$ cat src/rtl/reg_bus_file.sv
// reg_bus_file: 16-entry register file with virtual input (0xA), ALU result (0xD), flags and handshaked output port (0xE).
// Optional debug read port enabled by defining REG_DBG_PORT_EN.
module reg_bus_file #(
    parameter int DATA_W = 16,
    parameter logic [3:0] FLAG_ADDR = 4'hf
) (
    input  logic              clk,
    input  logic              rst,
    input  logic              mov_enable,
    input  logic [3:0]        reg_addr_from,
    input  logic [3:0]        reg_addr_to,
    input  logic [DATA_W-1:0] operand,
    output logic [DATA_W-1:0] out_data,
    output logic              out_valid,
    input  logic              out_ready,
    output logic              out_overrun,
    output logic [2:0]        flags
`ifdef REG_DBG_PORT_EN
    ,
    input  logic [3:0]        dbg_addr,
    output logic [DATA_W-1:0] dbg_data
`endif
);
    logic [DATA_W-1:0] regs [16];
    logic [DATA_W:0]   alu_wide;
    logic [DATA_W-1:0] alu_res, src;
    logic [2:0]        alu_flags;
    logic              wr, wr_e;
    // Bit DATA_W of the 17-bit result is carry for add, borrow for sub, 0 otherwise.
    always_comb begin
        case (operand[3:0])
            4'd0:    alu_wide = {1'b0, regs[11]} + {1'b0, regs[12]};
            4'd1:    alu_wide = {1'b0, regs[11]} - {1'b0, regs[12]};
            4'd2:    alu_wide = {1'b0, regs[11] & regs[12]};
            4'd3:    alu_wide = {1'b0, regs[11] | regs[12]};
            4'd4:    alu_wide = {1'b0, regs[11] ^ regs[12]};
            4'd5:    alu_wide = {1'b0, ~regs[11]};
            default: alu_wide = {1'b0, regs[11]};
        endcase
    end
    assign alu_res   = alu_wide[DATA_W-1:0];
    assign alu_flags = {alu_res[DATA_W-1], alu_wide[DATA_W], alu_res == '0};
    assign src = reg_addr_from == 4'ha      ? operand :
                 reg_addr_from == 4'hd      ? alu_res :
                 reg_addr_from == 4'he      ? out_data :
                 reg_addr_from == FLAG_ADDR ? {{(DATA_W-3){1'b0}}, flags} :
                 regs[reg_addr_from];
    assign wr   = mov_enable && reg_addr_to != 4'ha && reg_addr_to != 4'hd && reg_addr_to != FLAG_ADDR;
    assign wr_e = wr && reg_addr_to == 4'he;
    always_ff @(posedge clk or posedge rst) begin
        if (rst) begin
            for (int i = 0; i < 16; i++) regs[i] <= '0;
            out_data    <= '0;
            out_valid   <= 1'b0;
            out_overrun <= 1'b0;
            flags       <= '0;
        end else begin
            if (wr && !wr_e) regs[reg_addr_to] <= src;
            if (wr_e) out_data <= src;
            out_valid <= wr_e ? 1'b1 : (out_valid && out_ready) ? 1'b0 : out_valid;
            if (wr_e && out_valid && !out_ready) out_overrun <= 1'b1;
            if (mov_enable && reg_addr_from == 4'hd) flags <= alu_flags;
        end
    end
`ifdef REG_DBG_PORT_EN
    assign dbg_data = (dbg_addr == 4'ha || dbg_addr == 4'hd) ? '0 :
                      dbg_addr == FLAG_ADDR ? {{(DATA_W-3){1'b0}}, flags} :
                      dbg_addr == 4'he ? out_data :
                      regs[dbg_addr];
`endif
endmodule

$ cat config.mk
export PLATFORM = asap7
export DESIGN_NAME = reg_bus_file
export DESIGN_NICKNAME = d
export VERILOG_FILES = /design/src/rtl/reg_bus_file.sv
export SDC_FILE = /design/constraint.sdc
export NUM_CORES = 1
export LEC_CHECK = 0
export ABC_AREA = 1
export BUFFER_PORTS_ARGS = -buffer_cell BUFx4_ASAP7_75t_R
export CELL_PAD_IN_SITES_DETAIL_PLACEMENT = 0
export CELL_PAD_IN_SITES_GLOBAL_PLACEMENT = 1
export CORE_AREA = 1 1 23.6 23.8
export CORNER = BC
export DETAILED_ROUTE_END_ITERATION = 8
export DIE_AREA = 0 0 24.6 24.8
export PLACE_DENSITY_LB_ADDON = 0.1
export SLEW_MARGIN = 5
export SYNTH_ARGS = -nofsm -noshare
export SYNTH_HDL_FRONTEND = slang
export SYNTH_SLANG_ARGS = --single-unit
export TNS_END_PERCENT = 20
$ cat constraint.sdc
# times in ps, capacitances in fF
create_clock -name clk -period 671 [get_ports clk]
set_clock_uncertainty 10 [all_clocks]
set_input_delay 134.2 -clock clk [delete_from_list [all_inputs] [get_ports clk]]
set_output_delay 134.2 -clock clk [all_outputs]
set_load 5 [all_outputs]
==> results of run 1 <==
[flip-flops by register name, indices dropped and copies added, names as in the netlist]
name         flops
flags            3
out_data        16
out_overrun      1
out_valid        1
regs           192
[stage by stage]
stage	utilization (%)	cell area [um^2]
global placement	44.5	228
CTS	45.7	234
floorplan	-	226
detailed placement	44.5	228
global route	45.7	234
finish	45.7	234
[layout by cell type, fill, tap and decap left out, types with 15 or more instances in the layout]
master       instances
DFFASRHQNx1        213
TIEHIx1            213
AO21x1             209
AOI21x1            199
INVx1              198
NAND2x1            155
NOR2x1             142
AND2x2             113
OA21x2              82
OAI21x1             64
BUFx4               48
AND3x1              43
OA211x2             18
NAND3x1             16
AO221x1             15
[cell families after synthesis]
logic type      after synthesis  synth area share (%)
fa+ha+maj                     2                 0.155
simple gates                511                  22.0
other cells                   1                0.0202
flops                       213                  37.2
compound gates              621                  30.7
xor+xnor                     17                  1.26
buf+inv                     325                  8.64
[worst max-delay path, stage by stage]
cell and delay [ps]:
BUFx4 36, INVx2 47, NOR2x1 52, INVx1 48, OA21x2 25, AND3x1 17
AO221x1 15, AOI211x1 9, AO22x1 64, NAND2x1 20, OA21x2 19
[synth_stat cells (all sizes together)]
master     count  area [um^2]
AOI211         4        0.700
AND4           7        0.714
NAND2        168         15.5
BUF          118         9.54
INV          207         9.20
AND3          45         4.07
NAND3         16         2.57
AO21         210         18.4
OR2            3        0.262
OA211         18         2.10
DFFASRHQN    213         80.7
OR4            3        0.306
NOR2         150         13.6
OAI22          2        0.292
AND2         114         10.0
XOR2          15         2.42
FA             1        0.204
AOI22          5        0.729
OAI21         64         7.46
OA21          82         8.37
AOI21        199         23.2
TIEHI          1       0.0437
NOR3           5        0.802
AO22          13         1.71
AOI221         4        0.816
AO32           5        0.583
MAJ            1        0.131
AO221         15         2.19
XNOR2          2        0.321
[power by group through the flow]
stage	registers (W)	logic, W	clock network (W)
floorplan	0.000714	0.000868	0
global placement	0.000730	0.000942	0
detailed placement	0.000730	0.000948	0
CTS	0.000720	0.000951	0.000411
global route	0.000728	0.000994	0.000424
finish	0.000720	0.000947	0.000406
[worst min-delay path by stage]
stage | from | end | cells past startpoint
after detailed placement | regs[161] | regs[161] | 2
after CTS | regs[161] | regs[161] | 2
after global routing | regs[161] | regs[161] | 2
after floorplan | regs[161] | regs[161] | 2
after global placement | regs[161] | regs[161] | 2
final | regs[161] | regs[161] | 2
[layout make-up]
class                      instances  area (um^2)  share of cell area (%)
inverter                         207         9.24                    3.95
tie                              213         9.32                    3.98
timing repair buffer              61         6.33                    2.71
multi-input combinational       1151          117                    50.2
clock inverter                     2        0.394                   0.168
tap                              168         4.90                    2.10
clock buffer                      22         5.47                    2.34
sequential                       213         80.7                    34.5
[routing by layer]
layer  global-route usage [%]  vias to the layer above  routed length [um]
M1                          -                     5673                   -
M2                       25.0                     8801                2090
M3                       23.2                      667                2780
M4                      0.988                       68                 349
M5                       1.20                        0                  68
M6                          0                        0                   0
M7                          0                        -                   0
==> results.md, run 1 <==
- The remaining antenna violation count after routing is 0.
- The synthesized netlist contains 42 unique library cells.
- The first global-routing pass estimated 8020 um of wire.
- The via count of the first global-routing pass came to 13600.
- After detailed routing, the average wire length per cell comes to 2.60 um.
- The clock insertion delay at the later pin of the skew report is 65 ps.
- The cell at the root of the clock tree is BUFx8.
- Excluding fillers, the count of instances in the completed layout stands at 2037.
- The worst setup slack after placement is 139 ps.
- After floorplanning, the core was divided into 84 placement rows.
- In this run the tightest slew margin relative to its limit is 47.3%.
- Data on the critical path is required at its endpoint by 706 ps.
- The congestion estimate from routability-driven global placement came to 0.539.
- The ratio of routed vias to standard cells is 7.47.
- The detailed-route DRC error count is 0.
- During I/O placement, the number of pins put on the boundary was 49.
- Summing the sequential cell areas from Yosys gives 37.2% of the chip area.
- The number of antenna diodes is 0.
- Dividing the synthesized area by the synthesized cell count gives 0.128 um^2.
- The total core area is 512 um^2.
- For this run, the post-layout net count is 1890.
- Setup slack closes at 192 ps.
- The initial DRC count is 274.
- The internal portion of the total power is 0.00124 W.
- Sequential cells burn 34.7% of the power.
- The synthesized netlist cell count is 1690.
- The total iterations of the first detailed-routing run is 4.
- Measured along the y axis, the die boundary spans 24.8 um.
- The power density over the cells is 8860 mW/mm^2.
- Summed over all failing endpoints, the final setup total negative slack is 0 ps.
- The biggest fanout along the worst timing path is 59.
- Entering global routing, the biggest net connects 60 pins.
- The post-route total power is 0.00207 W.
- STA puts the critical path data arrival time at 514 ps.
- For this block, the routed nets add up to 5290 um of wire.
- The hold-fix buffer count after cts is 0.
- The number of cell instances on the worst register-to-register path is 18.
- The synthesized area is 217 um^2.
- The count of buffers from port buffering is 48.
- The clock network is responsible for 19.6% of the overall power.
- The TritonCTS sink count is 213.
- The peak clock frequency supported by timing is 2.09 GHz.
- The worst setup path is captured at a flop.
- The longest clock path from root to sink contains 3 buffers.
- The startpoint of the worst-slack reg-to-reg timing path is regs[48].
- The number of hold-slack violations in the final timing report was 0.
- In the final layout, the share of cells above drive strength 1 is 18.8%.
- The final HPWL from detailed placement is 3680 um.
- On the final layout, the worst hold slack is 36.4 ps.
- The clock-pin slew reported for the worst setup and hold paths after clock tree synthesis is 13 ps.
- The maximum level of the CTS H-tree is 1.
- The total overflow left after global routing is 0.
- The die is 24.6 um wide.
- In this run the register-to-register setup slack is 247 ps.
- The net switching power is 0.000833 W.
- The share of the clock period used by the worst path after layout is 71.4%.
- Following the worst setup path forward leads to its endpoint at regs[242].
- The analysis attributes to cell leakage a power of 117 nW.
- The die footprint is 610 um^2.
- Synthesis inferred 213 register bits.
- The minimum clock period is 479 ps.
- The global-route usage over all layers is 10.5%.
- The number of violations of the max-capacitance limit is 0.
- In this run the worst hold path is classified as flop to flop.
- The switching fraction of total power is 40.2%.
- The type of origin of the critical path is an input port.
- The endpoint of the lowest-slack register-to-register path is regs[223].
- The total number of yosys warnings is 1.
- The CTS tree is done.
- Counting tap cells, the placed design contains a total of 2013 instances.
- The run finished with clean final reports.
- The start point of the critical path is reg_addr_from[0].
- The number of cells upsized or downsized after cts is 0.
- The final count of pins violating max slew is 0.
- The number of vias in the routed layout is 15200.
- Setup violations remaining at the end of the flow were counted as 0.
- The maximum vdd ir drop is 2.35 mV.
- The setup fix buffers added after clock tree synthesis is 0.
- The synthesis-to-finish area growth is 7.78%.
- The number of clock buffers inserted by TritonCTS is 14.
- Once the floorplan was initialized, standard cells occupied 42.4% of the core.
- Counting the fill cells in the layout gives 2765.
- Setup repair after global routing left no endpoint under its margin.
- The path type of the worst setup path is input port to flop.
- The relative contribution of combinational cells to total power is 45.7%.
- At the pin with the least slew margin, the transition time is 169 ps.
(Power assumes the default switching activity.)
==> inputs of run 2 (changes only) <==
Clock period 671 ps to 410 ps, I/O delays scaled along.
==> run 2 against run 1 <==
Compared with the run above: register-to-register slack worse by 220 ps; worst setup slack worse by 170 ps; global-route usage is 0.13 points higher; final area grew 2.9%; die area unchanged; non-clock buffer count is 63 higher; utilization rose by 1.3 points; clock power up 63%.
==> results.md, run 2 (same netlist as run 1, synthesis figures left out) <==
- The clock insertion delay at the later pin of the skew report is 64 ps (about the same).
- The path type of the worst setup path is flop to flop.
- More flip-flops sit in one register than any other, and that register is regs.
- The number of hold-slack violations in the final timing report is 0 (unchanged).
- The post-layout instance area is 241 um^2 (+2.9%).
- The post-placement cell count was 2076 (+3.1%).
- The final HPWL from detailed placement is 3870 um (+5.3%).
- The number of violations of the max-capacitance limit is 0 (unchanged).
- The routed wire length was 5380 um (+1.8%).
- The routed wire length on M4 is 287 um (-18%).
- The remaining antenna violation count after routing was 0 (unchanged).
- The clock-pin slew reported for the worst setup and hold paths after clock tree synthesis is 14 ps (+2 ps).
- The via count of the first global-routing pass is 13800 (+1.9%).
- The final net count was 1953 (+3.3%).
- In this run the clock root is driven by a BUFx8.
- The power density over the cells is 14300 mW/mm^2 (+62%).
- Setup repair after global routing left no endpoint under its margin.
- The largest registers in the layout are regs (192), out_data (16), flags (3).
- The number of clock buffers inserted by TritonCTS came to 14 (unchanged).
- The detailed-route DRC error count is 0 (unchanged).
- The number of standard-cell rows in the floorplan is 84 (unchanged).
- The maximum level of the CTS H-tree was 1 (unchanged).
- The proportion of layout cells with a drive suffix above 1 is 21.4% (+2.6 points).
- The maximum vdd ir drop is 3.74 mV (+59%).
- The detailed-routing wirelength on M2 is 2190 um (+4.5%).
- The die footprint came to 610 um^2 (unchanged).
- Of the available clock period, the critical path in the final layout requires 93.7%.
- The initial DRC count came to 320 (+17%).
- In the layout the commonest cells are DFFASRHQNx1, TIEHIx1, AO21x1.
- The minimum clock period is 384 ps.
- The final setup TNS came to 0 ps (unchanged).
- The peak clock frequency supported by timing is 2.60 GHz.
- The number of cells upsized or downsized after cts was 0 (unchanged).
- The pin slew with the least headroom to its limit is 154 ps (-15.2 ps).
- The static leakage is 124 nW (+6.2%).
- The final-report setup violation count is 0 (unchanged).
- The required time reported for the critical path endpoint came to 444 ps (-262 ps).
- The number of antenna diodes is 0 (unchanged).
- The total iterations of the first detailed-routing run is 4 (unchanged).
- STA classifies the critical path startpoint as a flop.
- The hold-fix buffer count after cts is 0 (unchanged).
- The flow ran to the end, and the final reports show no timing, DRC or antenna violations.
- The maximum number of pins on one net before global-route repair is 62 (+3.3%).
- The y dimension of the die is 24.8 um (unchanged).
- The detailed-routed wire length on M3 is 2840 um (+2.1%).
- The total core area is 512 um^2 (unchanged).
- The overflow left after global routing is 0 (unchanged).
- The standard cell area after detailed placement came to 235 um^2 (+3.0%).
- The ratio of routed vias to standard cells is 7.39 (-1.1%).
- The TritonCTS sink count is 213 (unchanged).
- The largest buffer count on any clock path came to 3 (unchanged).
- The global-route usage over all layers was 10.6% (+0.13 points).
- The setup fix buffers added after clock tree synthesis is 0 (unchanged).
- The global-route wire length before repair is 8170 um (+1.9%).
- The final count of pins violating max slew came to 0 (unchanged).
- The critical path data arrival time is 418 ps (-96 ps).
- The fill cell total of the finished layout is 2695 (-2.5%).
- The number of vias in the routed layout is 15500 (+2.0%).
- The synthesis-to-finish area growth is 10.9%.
- The per-cell routed wire length is 2.56 um (-1.3%).
- The count of buffers from port buffering came to 48 (unchanged).
- The I/O pin count was 49 (unchanged).
- The biggest fanout along the worst timing path is 13 (-78%).
- The placer congestion estimate is 0.555 (+2.9%).
- The flip-flop count of the largest register, all copies and words added is 192 (unchanged).
- The CTS tree is done.
- The horizontal extent of the die was 24.6 um (unchanged).
- The worst slew slack as a fraction of its limit came to 52.0% (+4.8 points).
- The effective utilization at floorplan was 42.4% (unchanged).
- The non-filler instance count after layout came to 2100 (+3.1%).
- The endpoint kind of the worst setup timing path is a flop.
- The tightest min-delay check is of the input port to asynchronous set/reset pin type.
## run 2: cell type report
cell class	count	area (um^2)	share of cell area (%)
Clock inverter	5	0.744	0.309
Inverter	207	9.24	3.84
Timing Repair Buffer	124	13.1	5.43
Multi-Input combinational cell	1151	117	48.8
Tap cell	168	4.90	2.04
Tie cell	213	9.32	3.87
Clock buffer	19	5.13	2.13
Sequential cell	213	80.7	33.6
## run 2: where the power goes
group	switching, W	leakage [nW]	internal [W]
combinational	0.000932	92.7	0.000679
clock	0.000303	5.54	0.000359
sequential	0.000155	25.7	0.00102
total	0.00139	124	0.00206
## run 2: worst max-delay path, cell delays in order (launching register included)
cell	delay, ps
DFFASRHQNx1	66
NAND2x1	31
NOR2x1	21
NAND2x1	14
OAI21x1	16
XOR2x2	32
XOR2x2	25
AND2x2	22
AO21x1	18
AOI21x1	14
INVx1	9
NAND2x1	10
AOI21x1	12
NAND2x1	11
AOI21x1	10
BUFx6f	19
AOI21x1	12
## run 2: final timing paths
kind                                start   endpoint  slack [ps]  cells after the start
worst max-delay path             regs[52]  regs[253]          26                     16
worst min register to register  regs[161]  regs[161]          37                      2
min in group clk                out_ready  out_valid          32                      3
worst max register to register   regs[52]  regs[253]          26                     16
worst min-delay path                  rst  regs[210]          24                      2
max in group asynchronous             rst  regs[174]         259                      3
## run 2: per-stage QoR
stage	utilization [%]	hold slack [ps]	setup slack (ps)	power (W)
floorplan	-	34.8	1.62	0.00258
global placement	45.8	36.1	6.58	0.00280
detailed placement	45.8	36.7	4.19	0.00280
CTS	47.0	28.2	27.3	0.00346
global route	47.0	28.9	9.85	0.00357
finish	47.0	24.4	26.0	0.00345
## run 2: per-layer routing
layer	vias up	global-route usage [%]	share of wire [%]
M1	5799	-	-
M3	670	23.5	53
M4	64	0.881	5.3
M6	0	0	0
M7	-	0	0
M5	0	1.07	1.3
M2	8978	25.5	41
==> inputs of run 3 (changes only) <==
Settings changed: PLACE_DENSITY set to 0.77, PLACE_DENSITY_LB_ADDON 0.1 to not set.
==> run 3 against run 2 <==
Compared with the run above: first-iteration DRC count increased by 2.2%; utilization down 0.41 points; clock power down 15%; final area down 0.87%; critical endpoint is now regs[190]; largest cell class unchanged.
==> results.md, run 3 (same netlist as run 1, synthesis figures left out) <==
- The area growth from synthesis to layout is 9.93%.
- The critical path is of the flop to flop type.
- The biggest fanout along the worst timing path is 13 (unchanged).
- The TritonCTS sink count came to 213 (unchanged).
- The number of hold-slack violations in the final timing report is 0 (unchanged).
- The horizontal extent of the die is 24.6 um (unchanged).
- The count of buffers from port buffering is 48 (unchanged).
- In the final layout, the registers with the most flip-flops are regs (192), out_data (16), flags (3).
- The required time reported for the critical path endpoint is 444 ps (about the same).
- The global-route usage over all layers is 10.2% (-0.37 points).
- The critical path data arrival time is 424 ps (+6 ps).
- The final setup TNS is 0 ps (unchanged).
- The via count of the first global-routing pass is 14000 (+1.7%).
- The initial DRC count is 327 (+2.2%).
- The final-report setup violation count was 0 (unchanged).
- The critical path goes through NAND2x2 -> NOR2x1 -> NAND2x1 -> OAI21x1 -> NOR2x1 -> OAI21x1 -> NAND2x1 -> OAI21x1 -> NOR2x1 -> NAND2x1 -> NAND2x1 -> NOR2x1 -> AOI21x1 -> AOI21x1 -> NAND2x1 -> AOI21x1 -> BUFx6f -> AOI21x1.
- Leaving out fill and tap cells, the most frequent cells in the layout are DFFASRHQNx1, TIEHIx1, AO21x1.
- The maximum vdd ir drop is 3.86 mV (+3.0%).
- The clock insertion delay at the later pin of the skew report is 62 ps (-2 ps).
- The clock-pin slew reported for the worst setup and hold paths after clock tree synthesis is 14 ps (about the same).
- The worst hold-check path type is input port to asynchronous set/reset pin.
- The peak per-stage delay on the critical path is 66 ps (about the same).
- The minimum clock period is 390 ps (+5.48 ps).
- The total area of multi-input combinational cells is 117 um^2 (unchanged).
- The run finished with clean final reports.
- The worst setup slack after placement is 1.85 ps (-2.33 ps).
- The detailed-routing wirelength on M2 came to 1950 um (-11%).
- In this design, the critical path's most frequently occurring cell is NAND2x1.
- The routed wire length on M4 is 423 um (+47%).
- The standard cell area after detailed placement came to 234 um^2 (-0.39%).
- The number of cells upsized or downsized after cts is 0 (unchanged).
- The pin slew with the least headroom to its limit is 168 ps (+14.2 ps).
- The maximum number of pins on one net before global-route repair is 67 (+8.1%).
- The die footprint came to 610 um^2 (unchanged).
- The number of standard-cell rows in the floorplan is 84 (unchanged).
- The detailed-routed wire length on M3 was 2760 um (-2.6%).
- The number of vias in the routed layout was 15700 (+1.1%).
- The proportion of layout cells with a drive suffix above 1 is 21.0% (-0.45 points).
- The y dimension of the die is 24.8 um (unchanged).
- The effective utilization at floorplan came to 42.4% (unchanged).
- The worst setup path is launched from a flop.
- The routed wire length is 5200 um (-3.3%).
- The post-layout instance area was 238 um^2 (-0.87%).
- The number of antenna diodes is 0 (unchanged).
- The worst slew slack as a fraction of its limit is 47.6% (-4.4 points).
- The overflow left after global routing came to 0 (unchanged).
- The detailed-route DRC error count came to 0 (unchanged).
- Broken down by cell family, the worst path's largest delay share belongs to simple AND/OR/NAND/NOR gates.
- The ratio of routed vias to standard cells was 7.50 (+1.6%).
- The fill cell total of the finished layout is 2667 (-1.0%).
- The per-cell routed wire length is 2.49 um (-2.8%).
- The I/O pin count is 49 (unchanged).
- The final count of pins violating max slew is 0 (unchanged).
- The final net count was 1945 (-0.41%).
- More flip-flops sit in one register than any other, and that register is regs.
- The peak clock frequency supported by timing came to 2.57 GHz (-1.4%).
- The share of the clock period used by the worst path after layout is 95.0% (+1.3 points).
- The number of buffers and inverters on the critical path is 1 (-1).
- The final HPWL from detailed placement is 3770 um (-2.6%).
- The flip-flop count of the largest register, all copies and words added is 192 (unchanged).
- The worst-path cell with the longest stage delay is DFFASRHQNx1.
- Setup repair after global routing left no endpoint under its margin.
- The setup fix buffers added after clock tree synthesis is 0 (unchanged).
- The CTS tree is done.
- The total core area is 512 um^2 (unchanged).
- The number of clock buffers inserted by TritonCTS is 13 (-1).
- The setup slack of the critical path after layout is 20.5 ps (-5.48 ps).
- The global-route wire length before repair came to 7970 um (-2.5%).
- The power density over the cells is 14000 mW/mm^2 (-2.2%).
- The endpoint kind of the worst setup timing path is a flop.
- The largest buffer count on any clock path is 3 (unchanged).
- CTS placed an instance of BUFx8 at the clock tree root.
- The area taken by flip-flops and latches is 80.7 um^2 (unchanged).
- The number of violations of the max-capacitance limit came to 0 (unchanged).
- The hold-fix buffer count after cts came to 0 (unchanged).
- The static leakage was 122 nW (-1.7%).
- The remaining antenna violation count after routing was 0 (unchanged).
- The total iterations of the first detailed-routing run was 4 (unchanged).
- The maximum level of the CTS H-tree is 1 (unchanged).
- The placer congestion estimate is 0.574 (+3.5%).
## run 3: changes by cell type in the layout (fill, tap and decap cells not counted)
| cell | previous run | this run |
|---|---|---|
| CKINVDCx5p33 | 0 | 1 |
| BUFx16f | 12 | 10 |
| BUFx12 | 1 | 0 |
| CKINVDCx14 | 1 | 0 |
| BUFx3 | 50 | 48 |
| INVx4 | 3 | 2 |
| BUFx8 | 6 | 5 |
| BUFx6f | 26 | 21 |
| BUFx2 | 0 | 2 |
| INVx5 | 1 | 0 |
## run 3: path summary, 6_finish.rpt
kind | cells after the start | to | start | slack (ps)
min | 2 | regs[240] | rst | 23
max in group asynchronous | 3 | regs[178] | rst | 244
min in group clk | 3 | out_overrun | out_ready | 33
max reg2reg | 18 | regs[190] | regs[52] | 20
max | 18 | regs[190] | regs[52] | 20
min reg2reg | 3 | regs[120] | regs[120] | 38
## run 3: final cells by class
class                   instances  share of cell area [%]
well taps                     168                    2.05
flip-flops and latches        213                    33.9
multi-input cells            1151                    49.2
clock buffers                  17                    1.77
clock inverters                 3                   0.196
inverters                     207                    3.88
repair buffers                117                    5.10
tie cells                     213                    3.91
## run 3: worst register-to-register path, stage by stage, from the launching register on
cell and delay (ps):
DFFASRHQNx1 66, NAND2x2 24, NOR2x1 24, NAND2x1 18, OAI21x1 22, NOR2x1 20, OAI21x1 12, NAND2x1 23
OAI21x1 19, NOR2x1 14, NAND2x1 11, NAND2x1 14, NOR2x1 11, AOI21x1 10, AOI21x1 12, NAND2x1 12
AOI21x1 10, BUFx6f 19, AOI21x1 21
## run 3: per-layer routing
| layer | up-vias | part of all wire [%] | global-route usage, % |
|---|---|---|---|
| M7 | - | 0 | 0 |
| M1 | 5780 | - | - |
| M5 | 0 | 1.2 | 1.16 |
| M4 | 61 | 8.1 | 1.42 |
| M3 | 838 | 53 | 22.8 |
| M6 | 0 | 0 | 0 |
| M2 | 8997 | 38 | 23.8 |
## run 3: through the flow
step                      cells  power, W  hold slack [ps]  utilization, %
after CTS                  2089   0.00335             27.8            46.6
final                      2089   0.00334             22.7            46.6
after global placement     2069   0.00278             36.6            45.7
after floorplan            1902   0.00258             34.8               -
after global routing       2089   0.00345             23.6            46.6
after detailed placement   2069   0.00279             36.7            45.7
## run 3: power by group
| group | internal [W] | switching (W) | total (W) |
|---|---|---|---|
| Sequential | 0.00102 | 0.000158 | 0.00118 |
| Combinational | 0.000672 | 0.000928 | 0.00160 |
| Clock | 0.000288 | 0.000276 | 0.000564 |
